==> config.mk <==
export PLATFORM = asap7
export DESIGN_NAME = io_tx_stream_ctrl
export DESIGN_NICKNAME = d
export VERILOG_FILES = /design/src/rtl/io_tx_stream_ctrl.sv
export SDC_FILE = /design/constraint.sdc
export NUM_CORES = 1
export LEC_CHECK = 0
export BUFFER_PORTS_ARGS = -buffer_cell BUFx2_ASAP7_75t_R
export CORE_ASPECT_RATIO = 0.8
export CORE_MARGIN = 1.2
export CORE_UTILIZATION = 54
export CORNER = BC
export DETAILED_ROUTE_END_ITERATION = 8
export PLACE_DENSITY = 0.83
export REMOVE_ABC_BUFFERS = 1
export SYNTH_ARGS = -nofsm -noshare
export SYNTH_HDL_FRONTEND = slang
export SYNTH_SLANG_ARGS = --single-unit
export TNS_END_PERCENT = 5
==> constraint.sdc <==
# times in ps, capacitances in fF
create_clock -name clk -period 264 [get_ports clk]
set_clock_uncertainty 20 [all_clocks]
set_input_delay 52.8 -clock clk [delete_from_list [all_inputs] [get_ports clk]]
set_output_delay 52.8 -clock clk [all_outputs]
set_load 1 [all_outputs]
==> src/rtl/io_tx_stream_ctrl.sv <==
// Purpose : scans an (nrows+1) x (ncols+1) window out of the image SRAM in raster or
//           column-major order and streams it out with line/frame markers.
// Latency : first m_valid RD_LAT+1 cycles after the start edge; 1 pixel/clk steady state.
// Backpressure: reads are issued only against free output-FIFO credits, so m_ready may stall freely.
// Ports   : clk/rst (sync, active-high); start/abort/col_major/nrows/ncols frame control;
//           sram_rd_en/sram_row/sram_col/sram_dout SRAM read port; m_data/m_valid/m_ready/
//           m_eol/m_eof output stream; busy/done frame status.
module io_tx_stream_ctrl #(
  parameter int DATA_W     = 8,
  parameter int ADDR_W     = 8,
  parameter int RD_LAT     = 1,
  parameter int FIFO_DEPTH = 4
) (
  input  logic              clk,
  input  logic              rst,
  input  logic              start,
  input  logic              abort,
  input  logic              col_major,
  input  logic [ADDR_W-1:0] nrows,
  input  logic [ADDR_W-1:0] ncols,
  output logic              sram_rd_en,
  output logic [ADDR_W-1:0] sram_row,
  output logic [ADDR_W-1:0] sram_col,
  input  logic [DATA_W-1:0] sram_dout,
  output logic [DATA_W-1:0] m_data,
  output logic              m_valid,
  input  logic              m_ready,
  output logic              m_eol,
  output logic              m_eof,
  output logic              busy,
  output logic              done
);

  localparam int PW = (FIFO_DEPTH > 1) ? $clog2(FIFO_DEPTH) : 1;
  localparam int CW = PW + 1;
  localparam logic [ADDR_W:0] ONE = (ADDR_W+1)'(1);

  typedef enum logic [1:0] {S_IDLE, S_ISSUE, S_DRAIN} state_t;

  state_t state, state_nxt;

  // Frame configuration captured at start; counters carry one extra bit so a
  // full 2^ADDR_W window never wraps before its last address is reached.
  logic            cm_q;
  logic [ADDR_W:0] nrows_q, ncols_q;
  logic [ADDR_W:0] row_q, col_q;

  logic [ADDR_W:0] inner, outer, inner_lim, outer_lim;
  logic            line_end, frame_end;

  // Read-tag pipe: one stage per cycle of SRAM latency.
  logic [RD_LAT-1:0] pv, peol, peof;
  logic [CW-1:0]     inflight;

  // Output FIFO
  logic [DATA_W+1:0] mem [FIFO_DEPTH];
  logic [PW-1:0]     wr_ptr, rd_ptr;
  logic [CW-1:0]     count;
  logic [DATA_W+1:0] head;

  logic            push, pop, issue, credit_ok, final_pop, kill;
  logic [CW:0]     reserved;

  assign kill = rst | abort;

  assign inner     = cm_q ? row_q   : col_q;
  assign outer     = cm_q ? col_q   : row_q;
  assign inner_lim = cm_q ? nrows_q : ncols_q;
  assign outer_lim = cm_q ? ncols_q : nrows_q;
  assign line_end  = (inner == inner_lim);
  assign frame_end = line_end && (outer == outer_lim);

  assign push    = pv[RD_LAT-1];
  assign m_valid = (count != '0);
  assign pop     = m_valid & m_ready;
  assign head    = mem[rd_ptr];

  // Every read already issued owns a FIFO slot; a pop this cycle frees one.
  assign reserved  = {1'b0, count} + {1'b0, inflight};
  assign credit_ok = reserved < ((CW+1)'(FIFO_DEPTH) + {{CW{1'b0}}, pop});

  assign final_pop = (state == S_DRAIN) && pop && head[0];

  always_comb begin
    state_nxt = state;
    issue     = 1'b0;
    case (state)
      S_IDLE: begin
        if (start) state_nxt = S_ISSUE;
      end
      S_ISSUE: begin
        if (credit_ok) begin
          issue = 1'b1;
          if (frame_end) state_nxt = S_DRAIN;
        end
      end
      S_DRAIN: begin
        if (final_pop) state_nxt = S_IDLE;
      end
      default: state_nxt = S_IDLE;
    endcase
  end

  always_ff @(posedge clk) begin
    if (kill) state <= S_IDLE;
    else      state <= state_nxt;
  end

  // Abort counts as a completed frame only if one was actually running.
  always_ff @(posedge clk) begin
    if (rst)        done <= 1'b0;
    else if (abort) done <= (state != S_IDLE);
    else            done <= final_pop;
  end

  // Address counters point at the next read and stop on the last address,
  // so the SRAM address lines hold once the frame's reads are done.
  always_ff @(posedge clk) begin
    if (kill) begin
      cm_q    <= 1'b0;
      nrows_q <= '0;
      ncols_q <= '0;
      row_q   <= '0;
      col_q   <= '0;
    end else if (state == S_IDLE && start) begin
      cm_q    <= col_major;
      nrows_q <= {1'b0, nrows};
      ncols_q <= {1'b0, ncols};
      row_q   <= '0;
      col_q   <= '0;
    end else if (issue && !frame_end) begin
      if (!cm_q) begin
        if (col_q == ncols_q) begin
          col_q <= '0;
          row_q <= row_q + ONE;
        end else begin
          col_q <= col_q + ONE;
        end
      end else begin
        if (row_q == nrows_q) begin
          row_q <= '0;
          col_q <= col_q + ONE;
        end else begin
          row_q <= row_q + ONE;
        end
      end
    end
  end

  always_ff @(posedge clk) begin
    if (kill) begin
      pv       <= '0;
      peol     <= '0;
      peof     <= '0;
      inflight <= '0;
    end else begin
      pv[0]   <= issue;
      peol[0] <= issue & line_end;
      peof[0] <= issue & frame_end;
      for (int i = 1; i < RD_LAT; i++) begin
        pv[i]   <= pv[i-1];
        peol[i] <= peol[i-1];
        peof[i] <= peof[i-1];
      end
      inflight <= inflight + CW'(issue) - CW'(push);
    end
  end

  always_ff @(posedge clk) begin
    if (push) mem[wr_ptr] <= {sram_dout, peol[RD_LAT-1], peof[RD_LAT-1]};
  end

  always_ff @(posedge clk) begin
    if (kill) begin
      wr_ptr <= '0;
      rd_ptr <= '0;
      count  <= '0;
    end else begin
      if (push) wr_ptr <= wr_ptr + PW'(1);
      if (pop)  rd_ptr <= rd_ptr + PW'(1);
      count <= count + CW'(push) - CW'(pop);
    end
  end

  assign sram_rd_en = issue;
  assign sram_row   = row_q[ADDR_W-1:0];
  assign sram_col   = col_q[ADDR_W-1:0];
  assign busy       = (state != S_IDLE);

  // Head fields are masked so stale FIFO contents never show while empty.
  assign m_data = m_valid ? head[DATA_W+1:2] : '0;
  assign m_eol  = m_valid & head[1];
  assign m_eof  = m_valid & head[0];

  // Credit accounting makes a push into a full FIFO impossible.
  assert property (@(posedge clk) disable iff (rst)
                   !(push && !pop && (count == CW'(FIFO_DEPTH))));

endmodule

==> results.py, run 1 <==
metrics = {
    "critical_path": {
        "cp_top_family": "compound AO/OA/AOI/OAI gates",
        "timing.critical_path.slowest_stage_cell": "DFFHQNx1_ASAP7_75t_R",
        "cp_max_fo": 5,
        "reg2regPathDepth": 11,
        "critical_path.endpoint": "sram_rd_en",
        "path_length_in_cells_of_the_critical_path": 6,
        "crit_chain": "OA211x2, AO21x2, NAND3x1, INVx2, BUFx3, BUFx6f",
        "regToRegSetupSlack_ps": -9,
        "worstSetupEndpointType": "primary output",
        "worst_path_largest_cell_delay_ps": 48,
        "arrival_ps": 203,
        "timing.critical_path.buf_inv": 3,
        "startpoint_type": "register",
        "path_class": "reg2out",
        "worst_path_required_time_ps": 191,
        "worstReg2RegStart": "count[2]",
        "crit_start": "count[2]",
        "regToRegEndpoint": "inflight[2]",
    },
    "floorplan": {
        "die_h_um": 12.8,
        "die_w_um": 15.4,
        "ioPinCount": 60,
        "fp.dieArea_um2": 197,
        "initial_standard_cell_utilization_of_the_core_pct": 56.5,
        "placement_rows": 37,
        "design.core.area_um2": 129,
    },
    "sta": {
        "period_share_pct": 104,
        "worstMarginPinSlew_ps": 62.2,
        "postLayoutSetupSlackWorst_ps": -11.8,
        "setup_violations": 4,
        "timing.fmax_ghz": 3.63,
        "rsz0062_at_grt": "true",
        "period_minus_slack_ps": 276,
        "finalHoldViolCount": 0,
        "relSlewSlack_pct": 80.6,
        "maxSlewViolCount": 0,
    },
    "place": {
        "gp_congestion": 0.559,
        "port_buffers": 59,
        "placedCellCount": 682,
        "dpl.hpwl_um": 966,
    },
    "synthesis": {
        "synth_cell_type_count": 38,
        "synth_area_um2": 72.8,
        "yosys_warnings": 1,
        "synth_seq_cells": 93,
        "synthSimpleGateAreaFrac_pct": 24.0,
        "synth_compound_gate_area_share_pct": 22.3,
        "synth_top_cell_area_share_pct": 37.2,
        "synth.top_cells.by_area": "DFFHQNx1_ASAP7_75t_R 37%, NAND2x1_ASAP7_75t_R 8.3%, OA211x2_ASAP7_75t_R 7.0%",
        "post_synth_xor_area_fraction_pct": 6.47,
        "netlist_instances": 569,
        "synth_seq_area_share_pct": 37.2,
        "postSynthAreaPerCell_um2": 0.128,
        "synth.largest_area_cell": "DFFHQNx1_ASAP7_75t_R",
        "yosys.area_share.adder_pct": 0.561,
        "synth_comb_area_leader": "simple AND/OR/NAND/NOR gates",
    },
    "pwr": {
        "seq_power_share_pct": 49.2,
        "net_switching_fraction_of_the_power_pct": 27.9,
        "share_comb_of_total_power_pct": 17.5,
        "switchingPower_w": 0.000334,
        "power.total_w": 0.00120,
        "vdd_drop_max_mv": 5.06,
        "intPower_w": 0.000863,
        "power.clock.fraction_pct": 33.3,
        "leakage_nw": 58.3,
        "power-per-cell-area_nw_per_um2": 14300,
    },
    "hold_path": {
        "min-delay-path-class": "in2reg",
        "worst_hold_startpoint": "rst",
    },
    "layout": {
        "area.sequential_um2": 27.1,
        "finish.net_count": 686,
        "multiInputGateArea_um2": 38.9,
        "layout.cells.most_common": "DFFHQNx1_ASAP7_75t_R",
        "layout.filler_cells": 629,
        "antennaDiodeCount": 0,
        "commonest_cells_after_routing_fill_and_taps_aside": "93 x DFFHQNx1_ASAP7_75t_R, 75 x BUFx2_ASAP7_75t_R, 68 x NAND2x1_ASAP7_75t_R",
        "synthToLayoutAreaGrowth_pct": 15.0,
        "layout-drive-gt1-share_pct": 43.7,
        "final_cells": 733,
    },
    "routing": {
        "top_metal_layer_carrying_routed_signals": "M5",
        "detailroute.wirelength.m3_um": 634,
        "drc_errors": 0,
        "num_vias": 5086,
        "finalWirelength_mm": 1.35,
        "m2Wirelength_um": 546,
        "routed_wire_length_per_instance_um": 1.84,
        "routed_wire_length_on_m4_um": 127,
        "first_pass_iters": 3,
        "viasPerCell": 6.94,
        "initialDrtViolationCount": 123,
        "drtAntennaViolNets": 0,
    },
    "cts": {
        "cts.root.buffer_cell": "BUFx4_ASAP7_75t_R",
        "cts_buffer_depth": 2,
        "cts_htree_levels": 3,
        "clock_sinks": 93,
        "clk_pin_slew_worst_paths_ps": 24,
        "insertion_delay_ps": 51,
        "cts_inserted_buffers": 9,
        "cts_tree": "done",
    },
    "run_status": {
        "status": "finished, violations left",
        "violations": "negative setup slack",
    },
    "grt": {
        "grt_remaining_overflow": 0,
        "grt_util_all_layers_pct": 8.59,
        "global_route_wire_length_before_repair_mm": 2.22,
        "via_count_of_the_first_global_routing_pass": 4852,
        "maximum_number_of_pins_on_one_net_before_global_route_repair": 24,
    },
    "job": {
        "max_cap_violations": 0,
    },
}
## state kept, by name (all words and copies together) (netlist names), named ones only
name and cells:
count 3, done 1, mem 40, row_q 9
push 1, rd_ptr 2, cm_q 1, ncols_q 8
peol 1, nrows_q 8, peof 1, state 2
wr_ptr 2, col_q 9, inflight 3
## area by class of cell
class	count	share of cell area, %
Clock buffer	11	1.90
Multi-Input combinational cell	363	46.4
Tap cell	74	2.58
Inverter	62	3.32
Sequential cell	93	32.4
Clock inverter	5	1.24
Timing Repair Buffer	125	12.2
## metrics by stage
step	util [%]	worst slack, ps	area (um^2)	TNS, ps	hold WS, ps
3_5_place_dp	60.5	-2.57	78.0	-2.57	25.0
3_3_place_gp	60.5	2.18	78.0	0	25.0
2_1_floorplan	-	-3.22	68.7	-5.16	24.1
5_1_grt	65.0	-20.1	83.8	-101	1.80
4_1_cts	64.6	-13.2	83.3	-20.3	1.71
6_report	65.0	-11.8	83.8	-24.6	3.99
## cell usage after synthesis (all sizes together)
master  number
OR3         17
AND3        21
OR4          7
AND4         6
AO221        2
AND2        18
AO32         9
OAI21        2
XNOR2       14
XOR2        15
INV         62
AO21        36
NAND2       69
NOR3         2
AND5         5
NAND3        1
AO222        1
OA21        30
OR5          2
OA31         2
OA211       44
BUF         51
AO211        1
AO31         6
AOI21        9
FA           2
OR2         11
DFFHQN      93
NOR2        31
## repair_timing
item,in CTS,in global routing
pin swaps,4,4
hold buffers,25,0
endpoints found under the hold margin,49,0
endpoints found under the setup margin,11,13
setup buffers,7,3
resized for setup,10,9
## worst register-to-register path, stage delays in order (launching register included)
cell and delay [ps]:
DFFHQNx1_ASAP7_75t_R 48, OA211x2_ASAP7_75t_R 32, AO21x2_ASAP7_75t_R 21, NAND3x1_ASAP7_75t_R 17, INVx2_ASAP7_75t_R 8, BUFx3_ASAP7_75t_R 13, BUFx3_ASAP7_75t_R 12, NAND2x1_ASAP7_75t_R 13
FAx1_ASAP7_75t_R 19, XOR2x2_ASAP7_75t_R 29, XNOR2x2_ASAP7_75t_R 20, AND2x2_ASAP7_75t_R 14
## power by group through the flow
stage	combinational (W)	sequential [W]	clock (W)
global placement	0.000192	0.000610	0
detailed placement	0.000195	0.000610	0
finish	0.000210	0.000589	0.000399
floorplan	0.000152	0.000609	0
global route	0.000218	0.000590	0.000417
CTS	0.000206	0.000589	0.000401
## worst min path at each step
stage           endpoint  slack, ps  cells past startpoint
3_5_place_dp   mem[3][4]         25                      2
4_1_cts         state[0]          2                      3
2_1_floorplan  mem[3][2]         24                      2
6_report        state[0]          4                      3
5_1_grt             done          2                      2
3_3_place_gp   mem[3][6]         25                      2
## cell families (layout without fill, tap and decap cells)
family                     after synthesis  count (layout)
AOI/OAI and AO/OA                      142             142
xor gates and xnor gates                29              29
adders and majority gates                2               2
buffers and inverters                  113             203
DFF                                     93              93
and+or+nand+nor                        190             190
## routing by layer
metal	GRT usage [%]	vias up
M1	-	2064
M2	20.2	2707
M3	16.2	274
M4	3.14	41
M5	2.56	0
M6	0	0
M7	0	-
No activity file was read; power rests on OpenSTA's default activity.
==> run 2, diff against run 1 <==
Settings changed: CORE_MARGIN 1.2 to default.
==> results.py, run 2 (synthesis results as in run 1) <==
metrics = {
    "run_status": {
        "status": "finished, violations left",
        "violations": "negative setup slack",
    },
    "place": {
        "dpl.hpwl_um": 963,
        "dpl_cell_area_um2": 77.8,
        "port_buffers": 59,
        "placedCellCount": 682,
        "gp_congestion": 0.565,
    },
    "cts": {
        "cts.root.buffer_cell": "BUFx4_ASAP7_75t_R",
        "insertion_delay_ps": 50,
        "cts_buffer_depth": 2,
        "cts_htree_levels": 3,
        "clock_sinks": 93,
        "cts_inserted_buffers": 9,
        "cts_tree": "done",
        "clk_pin_slew_worst_paths_ps": 24,
    },
    "sta": {
        "period_minus_slack_ps": 265,
        "postLayoutSetupSlackWorst_ps": -0.931,
        "setup_violations": 3,
        "finalHoldViolCount": 0,
        "rsz0062_at_grt": "true",
        "period_share_pct": 100,
        "maxSlewViolCount": 0,
        "timing.fmax_ghz": 3.77,
        "worstMarginPinSlew_ps": 59.6,
        "relSlewSlack_pct": 81.4,
    },
    "floorplan": {
        "ioPinCount": 60,
        "die_w_um": 15.0,
        "design.core.area_um2": 132,
        "placement_rows": 38,
        "die_h_um": 12.4,
        "initial_standard_cell_utilization_of_the_core_pct": 55.0,
        "fp.dieArea_um2": 186,
    },
    "layout": {
        "final_cells": 728,
        "commonest_cells_after_routing_fill_and_taps_aside": "92 x DFFHQNx1_ASAP7_75t_R, 81 x BUFx2_ASAP7_75t_R, 69 x NAND2x1_ASAP7_75t_R",
        "post_layout_utilization_of_the_core_pct": 62.4,
        "registers_with_the_most_flip_flops": "mem (40), col_q (9), row_q (9)",
        "finish.net_count": 680,
        "layout-drive-gt1-share_pct": 43.1,
        "final_cell_area_um2": 82.7,
        "top_register": "mem",
        "largest_register_ff_count": 40,
        "synthToLayoutAreaGrowth_pct": 13.5,
        "layout.cells.most_common": "DFFHQNx1_ASAP7_75t_R",
        "layout.filler_cells": 661,
        "antennaDiodeCount": 0,
    },
    "critical_path": {
        "path_class": "reg2out",
        "regToRegSetupSlack_ps": 5,
        "worstReg2RegStart": "count[2]",
        "worstSetupEndpointType": "primary output",
        "worst_path_required_time_ps": 191,
        "reg2regPathDepth": 10,
        "cp_max_fo": 14,
        "regToRegEndpoint": "inflight[2]",
        "arrival_ps": 192,
        "startpoint_type": "register",
    },
    "grt": {
        "maximum_number_of_pins_on_one_net_before_global_route_repair": 24,
        "grt_remaining_overflow": 0,
        "global_route_wire_length_before_repair_mm": 2.18,
        "via_count_of_the_first_global_routing_pass": 4742,
        "grt_util_all_layers_pct": 9.10,
    },
    "pwr": {
        "power-per-cell-area_nw_per_um2": 14600,
        "leakage_nw": 57.3,
        "vdd_drop_max_mv": 5.31,
        "power.total_w": 0.00121,
    },
    "routing": {
        "viasPerCell": 7.09,
        "routed_wire_length_per_instance_um": 1.87,
        "initialDrtViolationCount": 131,
        "drc_errors": 0,
        "drtAntennaViolNets": 0,
        "first_pass_iters": 4,
        "finalWirelength_mm": 1.36,
        "num_vias": 5162,
    },
    "hold_path": {
        "hold_path_depth": 3,
        "worst_hold_startpoint": "rst",
        "hold_end": "state[0]",
        "min-delay-path-class": "in2reg",
    },
    "job": {
        "max_cap_violations": 0,
    },
}
## run 2: worst max path at each step
stage	start	to	slack, ps
finish	register	m_eol	-0.9
global route	count[2]	sram_rd_en	-8
CTS	register	m_data[0]	-0.8
detailed placement	m_ready	row_q[2]	-4
global placement	m_ready	row_q[2]	-0.8
floorplan	count[1]	inflight[2]	-3
## run 2: area by class of cell
type	count	area [um^2]	area share, %
multi-input combinational	363	38.9	47.1
sequential	93	27.1	32.8
timing repair buffer	119	9.26	11.2
inverter	62	2.78	3.37
tap	76	2.22	2.68
clock buffer	13	2.14	2.59
clock inverter	2	0.204	0.247
## run 2: where the power goes
group          internal (W)  switching (W)
Clock              0.000223       0.000192
Sequential         0.000567      0.0000221
Combinational      0.000113      0.0000918
Total              0.000902       0.000306
## run 2: per-stage QoR
step / setup WS (ps) / hold slack [ps] / TNS, ps
finish: -0.931 / 2.68 / -2.14
global route: -7.92 / 0.291 / -68.2
CTS: -0.766 / 0.0228 / -1.47
detailed placement: -3.88 / 24.9 / -4.74
global placement: -0.831 / 25.0 / -0.831
floorplan: -3.22 / 24.1 / -5.16
## run 2: metal layers
metal	vias up	GRT usage (%)	part of all wire [%]	routed length, um
M1	2051	-	-	-
M2	2736	20.9	40	538
M3	322	17.8	47	632
M4	53	2.83	10	137
M5	0	3.00	3.7	50
M6	0	0	0	0
M7	-	0	0	0
## run 2: repair_timing
| item | 4_1_cts | 5_1_grt |
|---|---|---|
| setup buffers | 7 | 3 |
| setup endpoints to repair | 11 | 13 |
| resized for setup | 6 | 1 |
| hold endpoints to repair | 36 | 10 |
| pin swaps | 2 | 2 |
| hold buffers | 13 | 10 |
## run 2: critical path: stages, from the launching register on
cell	delay [ps]
DFFHQNx2_ASAP7_75t_R	51
BUFx4f_ASAP7_75t_R	24
NAND2x1_ASAP7_75t_R	7
OA211x2_ASAP7_75t_R	26
OA21x2_ASAP7_75t_R	17
BUFx2_ASAP7_75t_R	14
==> run 3, diff against run 2 <==
--- a/config.mk
+++ b/config.mk
@@ -11,5 +11,5 @@
 export CORNER = BC
 export DETAILED_ROUTE_END_ITERATION = 8
-export PLACE_DENSITY = 0.83
+export PLACE_DENSITY_LB_ADDON = 0.1
 export REMOVE_ABC_BUFFERS = 1
 export SYNTH_ARGS = -nofsm -noshare
--- a/constraint.sdc
+++ b/constraint.sdc
@@ -4,3 +4,3 @@
 set_input_delay 52.8 -clock clk [delete_from_list [all_inputs] [get_ports clk]]
 set_output_delay 52.8 -clock clk [all_outputs]
-set_load 1 [all_outputs]
+set_load 10 [all_outputs]
==> results.py, run 3 (synthesis results as in run 1) <==
metrics = {
    "layout": {
        "area.sequential_um2": 27.1,
        "final_cell_area_um2": 84.6,
        "registers_with_the_most_flip_flops": "mem (40), col_q (9), row_q (9)",
        "layout.filler_cells": 736,
        "commonest_cells_after_routing_fill_and_taps_aside": "92 x DFFHQNx1_ASAP7_75t_R, 74 x BUFx2_ASAP7_75t_R, 69 x NAND2x1_ASAP7_75t_R",
        "top_register": "mem",
        "post_layout_utilization_of_the_core_pct": 63.9,
        "largest_register_ff_count": 40,
        "multiInputGateArea_um2": 38.8,
        "finish.net_count": 684,
        "synthToLayoutAreaGrowth_pct": 16.2,
        "antennaDiodeCount": 0,
        "layout.cells.most_common": "DFFHQNx1_ASAP7_75t_R",
        "layout-drive-gt1-share_pct": 43.5,
    },
    "place": {
        "dpl.hpwl_um": 943,
        "dpl_cell_area_um2": 77.6,
        "preCtsSetupSlack_ps": 1.07,
        "gp_congestion": 0.537,
        "port_buffers": 59,
    },
    "sta": {
        "relSlewSlack_pct": 74.0,
        "maxSlewViolCount": 0,
        "setup-tns-final_ps": -33.7,
        "rsz0062_at_grt": "true",
        "period_minus_slack_ps": 268,
        "period_share_pct": 102,
        "worstMarginPinSlew_ps": 83.3,
        "postLayoutSetupSlackWorst_ps": -4.05,
        "setup_violations": 10,
        "finalHoldViolCount": 0,
        "timing.fmax_ghz": 3.73,
    },
    "pwr": {
        "vdd_drop_max_mv": 4.94,
        "seq_power_share_pct": 46.9,
        "leakage_nw": 61.2,
        "power-per-cell-area_nw_per_um2": 14800,
        "net_switching_fraction_of_the_power_pct": 24.6,
        "intPower_w": 0.000946,
        "power.total_w": 0.00126,
        "switchingPower_w": 0.000309,
        "power.clock.fraction_pct": 36.1,
        "share_comb_of_total_power_pct": 17.0,
    },
    "cts": {
        "cts_tree": "done",
        "insertion_delay_ps": 50,
        "clk_pin_slew_worst_paths_ps": 21,
        "cts_htree_levels": 3,
        "cts_buffer_depth": 2,
        "cts.root.buffer_cell": "BUFx4_ASAP7_75t_R",
        "clock_sinks": 93,
        "cts_inserted_buffers": 9,
    },
    "floorplan": {
        "design.core.area_um2": 132,
        "die_w_um": 15.0,
        "initial_standard_cell_utilization_of_the_core_pct": 55.0,
        "fp.dieArea_um2": 186,
        "ioPinCount": 60,
        "die_h_um": 12.4,
        "placement_rows": 38,
    },
    "critical_path": {
        "crit_chain": "BUFx6f, BUFx12f, NAND2x1, OA211x2, OA21x2, BUFx6f",
        "critical_path.endpoint": "m_data[6]",
        "worst_path_required_time_ps": 191,
        "timing.critical_path.buf_inv": 3,
        "startpoint_type": "register",
        "cp_top_family": "buffers and inverters",
        "regToRegEndpoint": "inflight[2]",
        "most_repeated_library_cell_on_the_critical_path": "BUFx6f_ASAP7_75t_R",
        "reg2regPathDepth": 10,
        "worstSetupEndpointType": "primary output",
        "worst_path_largest_cell_delay_ps": 43,
        "path_class": "reg2out",
        "arrival_ps": 195,
        "path_length_in_cells_of_the_critical_path": 6,
        "regToRegSetupSlack_ps": 3,
        "timing.critical_path.slowest_stage_cell": "DFFHQNx2_ASAP7_75t_R",
        "worstReg2RegStart": "count[2]",
        "cp_max_fo": 8,
    },
    "routing": {
        "drtAntennaViolNets": 0,
        "initialDrtViolationCount": 175,
        "num_vias": 5109,
        "routed_wire_length_per_instance_um": 1.89,
        "viasPerCell": 6.97,
        "finalWirelength_mm": 1.39,
        "first_pass_iters": 3,
        "drc_errors": 0,
    },
    "run_status": {
        "violations": "negative setup slack",
        "status": "finished, violations left",
    },
    "grt": {
        "global_route_wire_length_before_repair_mm": 2.22,
        "maximum_number_of_pins_on_one_net_before_global_route_repair": 34,
        "grt_util_all_layers_pct": 9.35,
        "via_count_of_the_first_global_routing_pass": 4721,
        "grt_remaining_overflow": 0,
    },
    "hold_path": {
        "min-delay-path-class": "in2reg",
    },
    "job": {
        "max_cap_violations": 0,
    },
}
[run 3: cell count changes in the layout (fill, tap and decap cells not counted), moves of 2 or more]
cell,previous run,this run
BUFx3_ASAP7_75t_R,37,32
BUFx12_ASAP7_75t_R,1,3
BUFx2_ASAP7_75t_R,81,74
BUFx12f_ASAP7_75t_R,0,2
INVx5_ASAP7_75t_R,2,0
BUFx4f_ASAP7_75t_R,2,0
BUFx6f_ASAP7_75t_R,0,16
[run 3: layout make-up]
class | instances | share of cell area [%]
Timing Repair Buffer | 123 | 13.0
Sequential cell | 93 | 32.1
Clock inverter | 1 | 0.138
Inverter | 62 | 3.31
Clock buffer | 15 | 3.03
Tap cell | 76 | 2.62
Multi-Input combinational cell | 363 | 45.9
[run 3: worst register-to-register path: stages, from the launching register on]
cell and delay, ps:
DFFHQNx1_ASAP7_75t_R 48, OA211x2_ASAP7_75t_R 32, AO21x2_ASAP7_75t_R 21, NAND3x1_ASAP7_75t_R 13, INVx2_ASAP7_75t_R 9, BUFx3_ASAP7_75t_R 16
NAND2x1_ASAP7_75t_R 14, FAx1_ASAP7_75t_R 17, XOR2x2_ASAP7_75t_R 29, XNOR2x2_ASAP7_75t_R 20, AND2x2_ASAP7_75t_R 14
[run 3: worst min path at each step]
stage | start | to | slack (ps) | cells after the start
after CTS | ncols[2] | ncols_q[2] | 0.001 | 2
after detailed placement | mem[3][6] | mem[3][6] | 25 | 2
after floorplan | mem[3][2] | mem[3][2] | 24 | 2
final | col_major | cm_q | 3 | 2
after global routing | col_major | cm_q | 0.004 | 2
after global placement | mem[3][5] | mem[3][5] | 25 | 2
[run 3: layer usage]
| layer | track usage (%) | up-vias | routed length [um] |
|---|---|---|---|
| M1 | - | 2059 | - |
| M2 | 23.4 | 2741 | 613 |
| M3 | 16.8 | 269 | 609 |
| M4 | 3.23 | 40 | 128 |
| M5 | 2.45 | 0 | 33 |
| M6 | 0 | 0 | 0 |
| M7 | 0 | - | 0 |
[run 3: metrics by stage]
stage,hold slack [ps],cells
2_1_floorplan,24.1,518
6_report,2.85,733
3_5_place_dp,24.9,679
5_1_grt,0.00394,733
3_3_place_gp,25.0,679
4_1_cts,0.000965,723
[run 3: power by group through the flow]
stage          combinational, W  sequential (W)  clock, W
2_1_floorplan          0.000162        0.000609         0
3_3_place_gp           0.000197        0.000610         0
3_5_place_dp           0.000199        0.000610         0
4_1_cts                0.000210        0.000589  0.000460
5_1_grt                0.000222        0.000590  0.000475
6_report               0.000213        0.000589  0.000453
[run 3: repair_timing]
item | in CTS | in global routing
setup buffers | 9 | 0
hold buffers | 14 | 10
hold endpoints to repair | 38 | 10
gates resized for setup | 50 | 2
pin swaps | 2 | 5
cloned | 6 | 0
endpoints found under the setup margin | 12 | 12
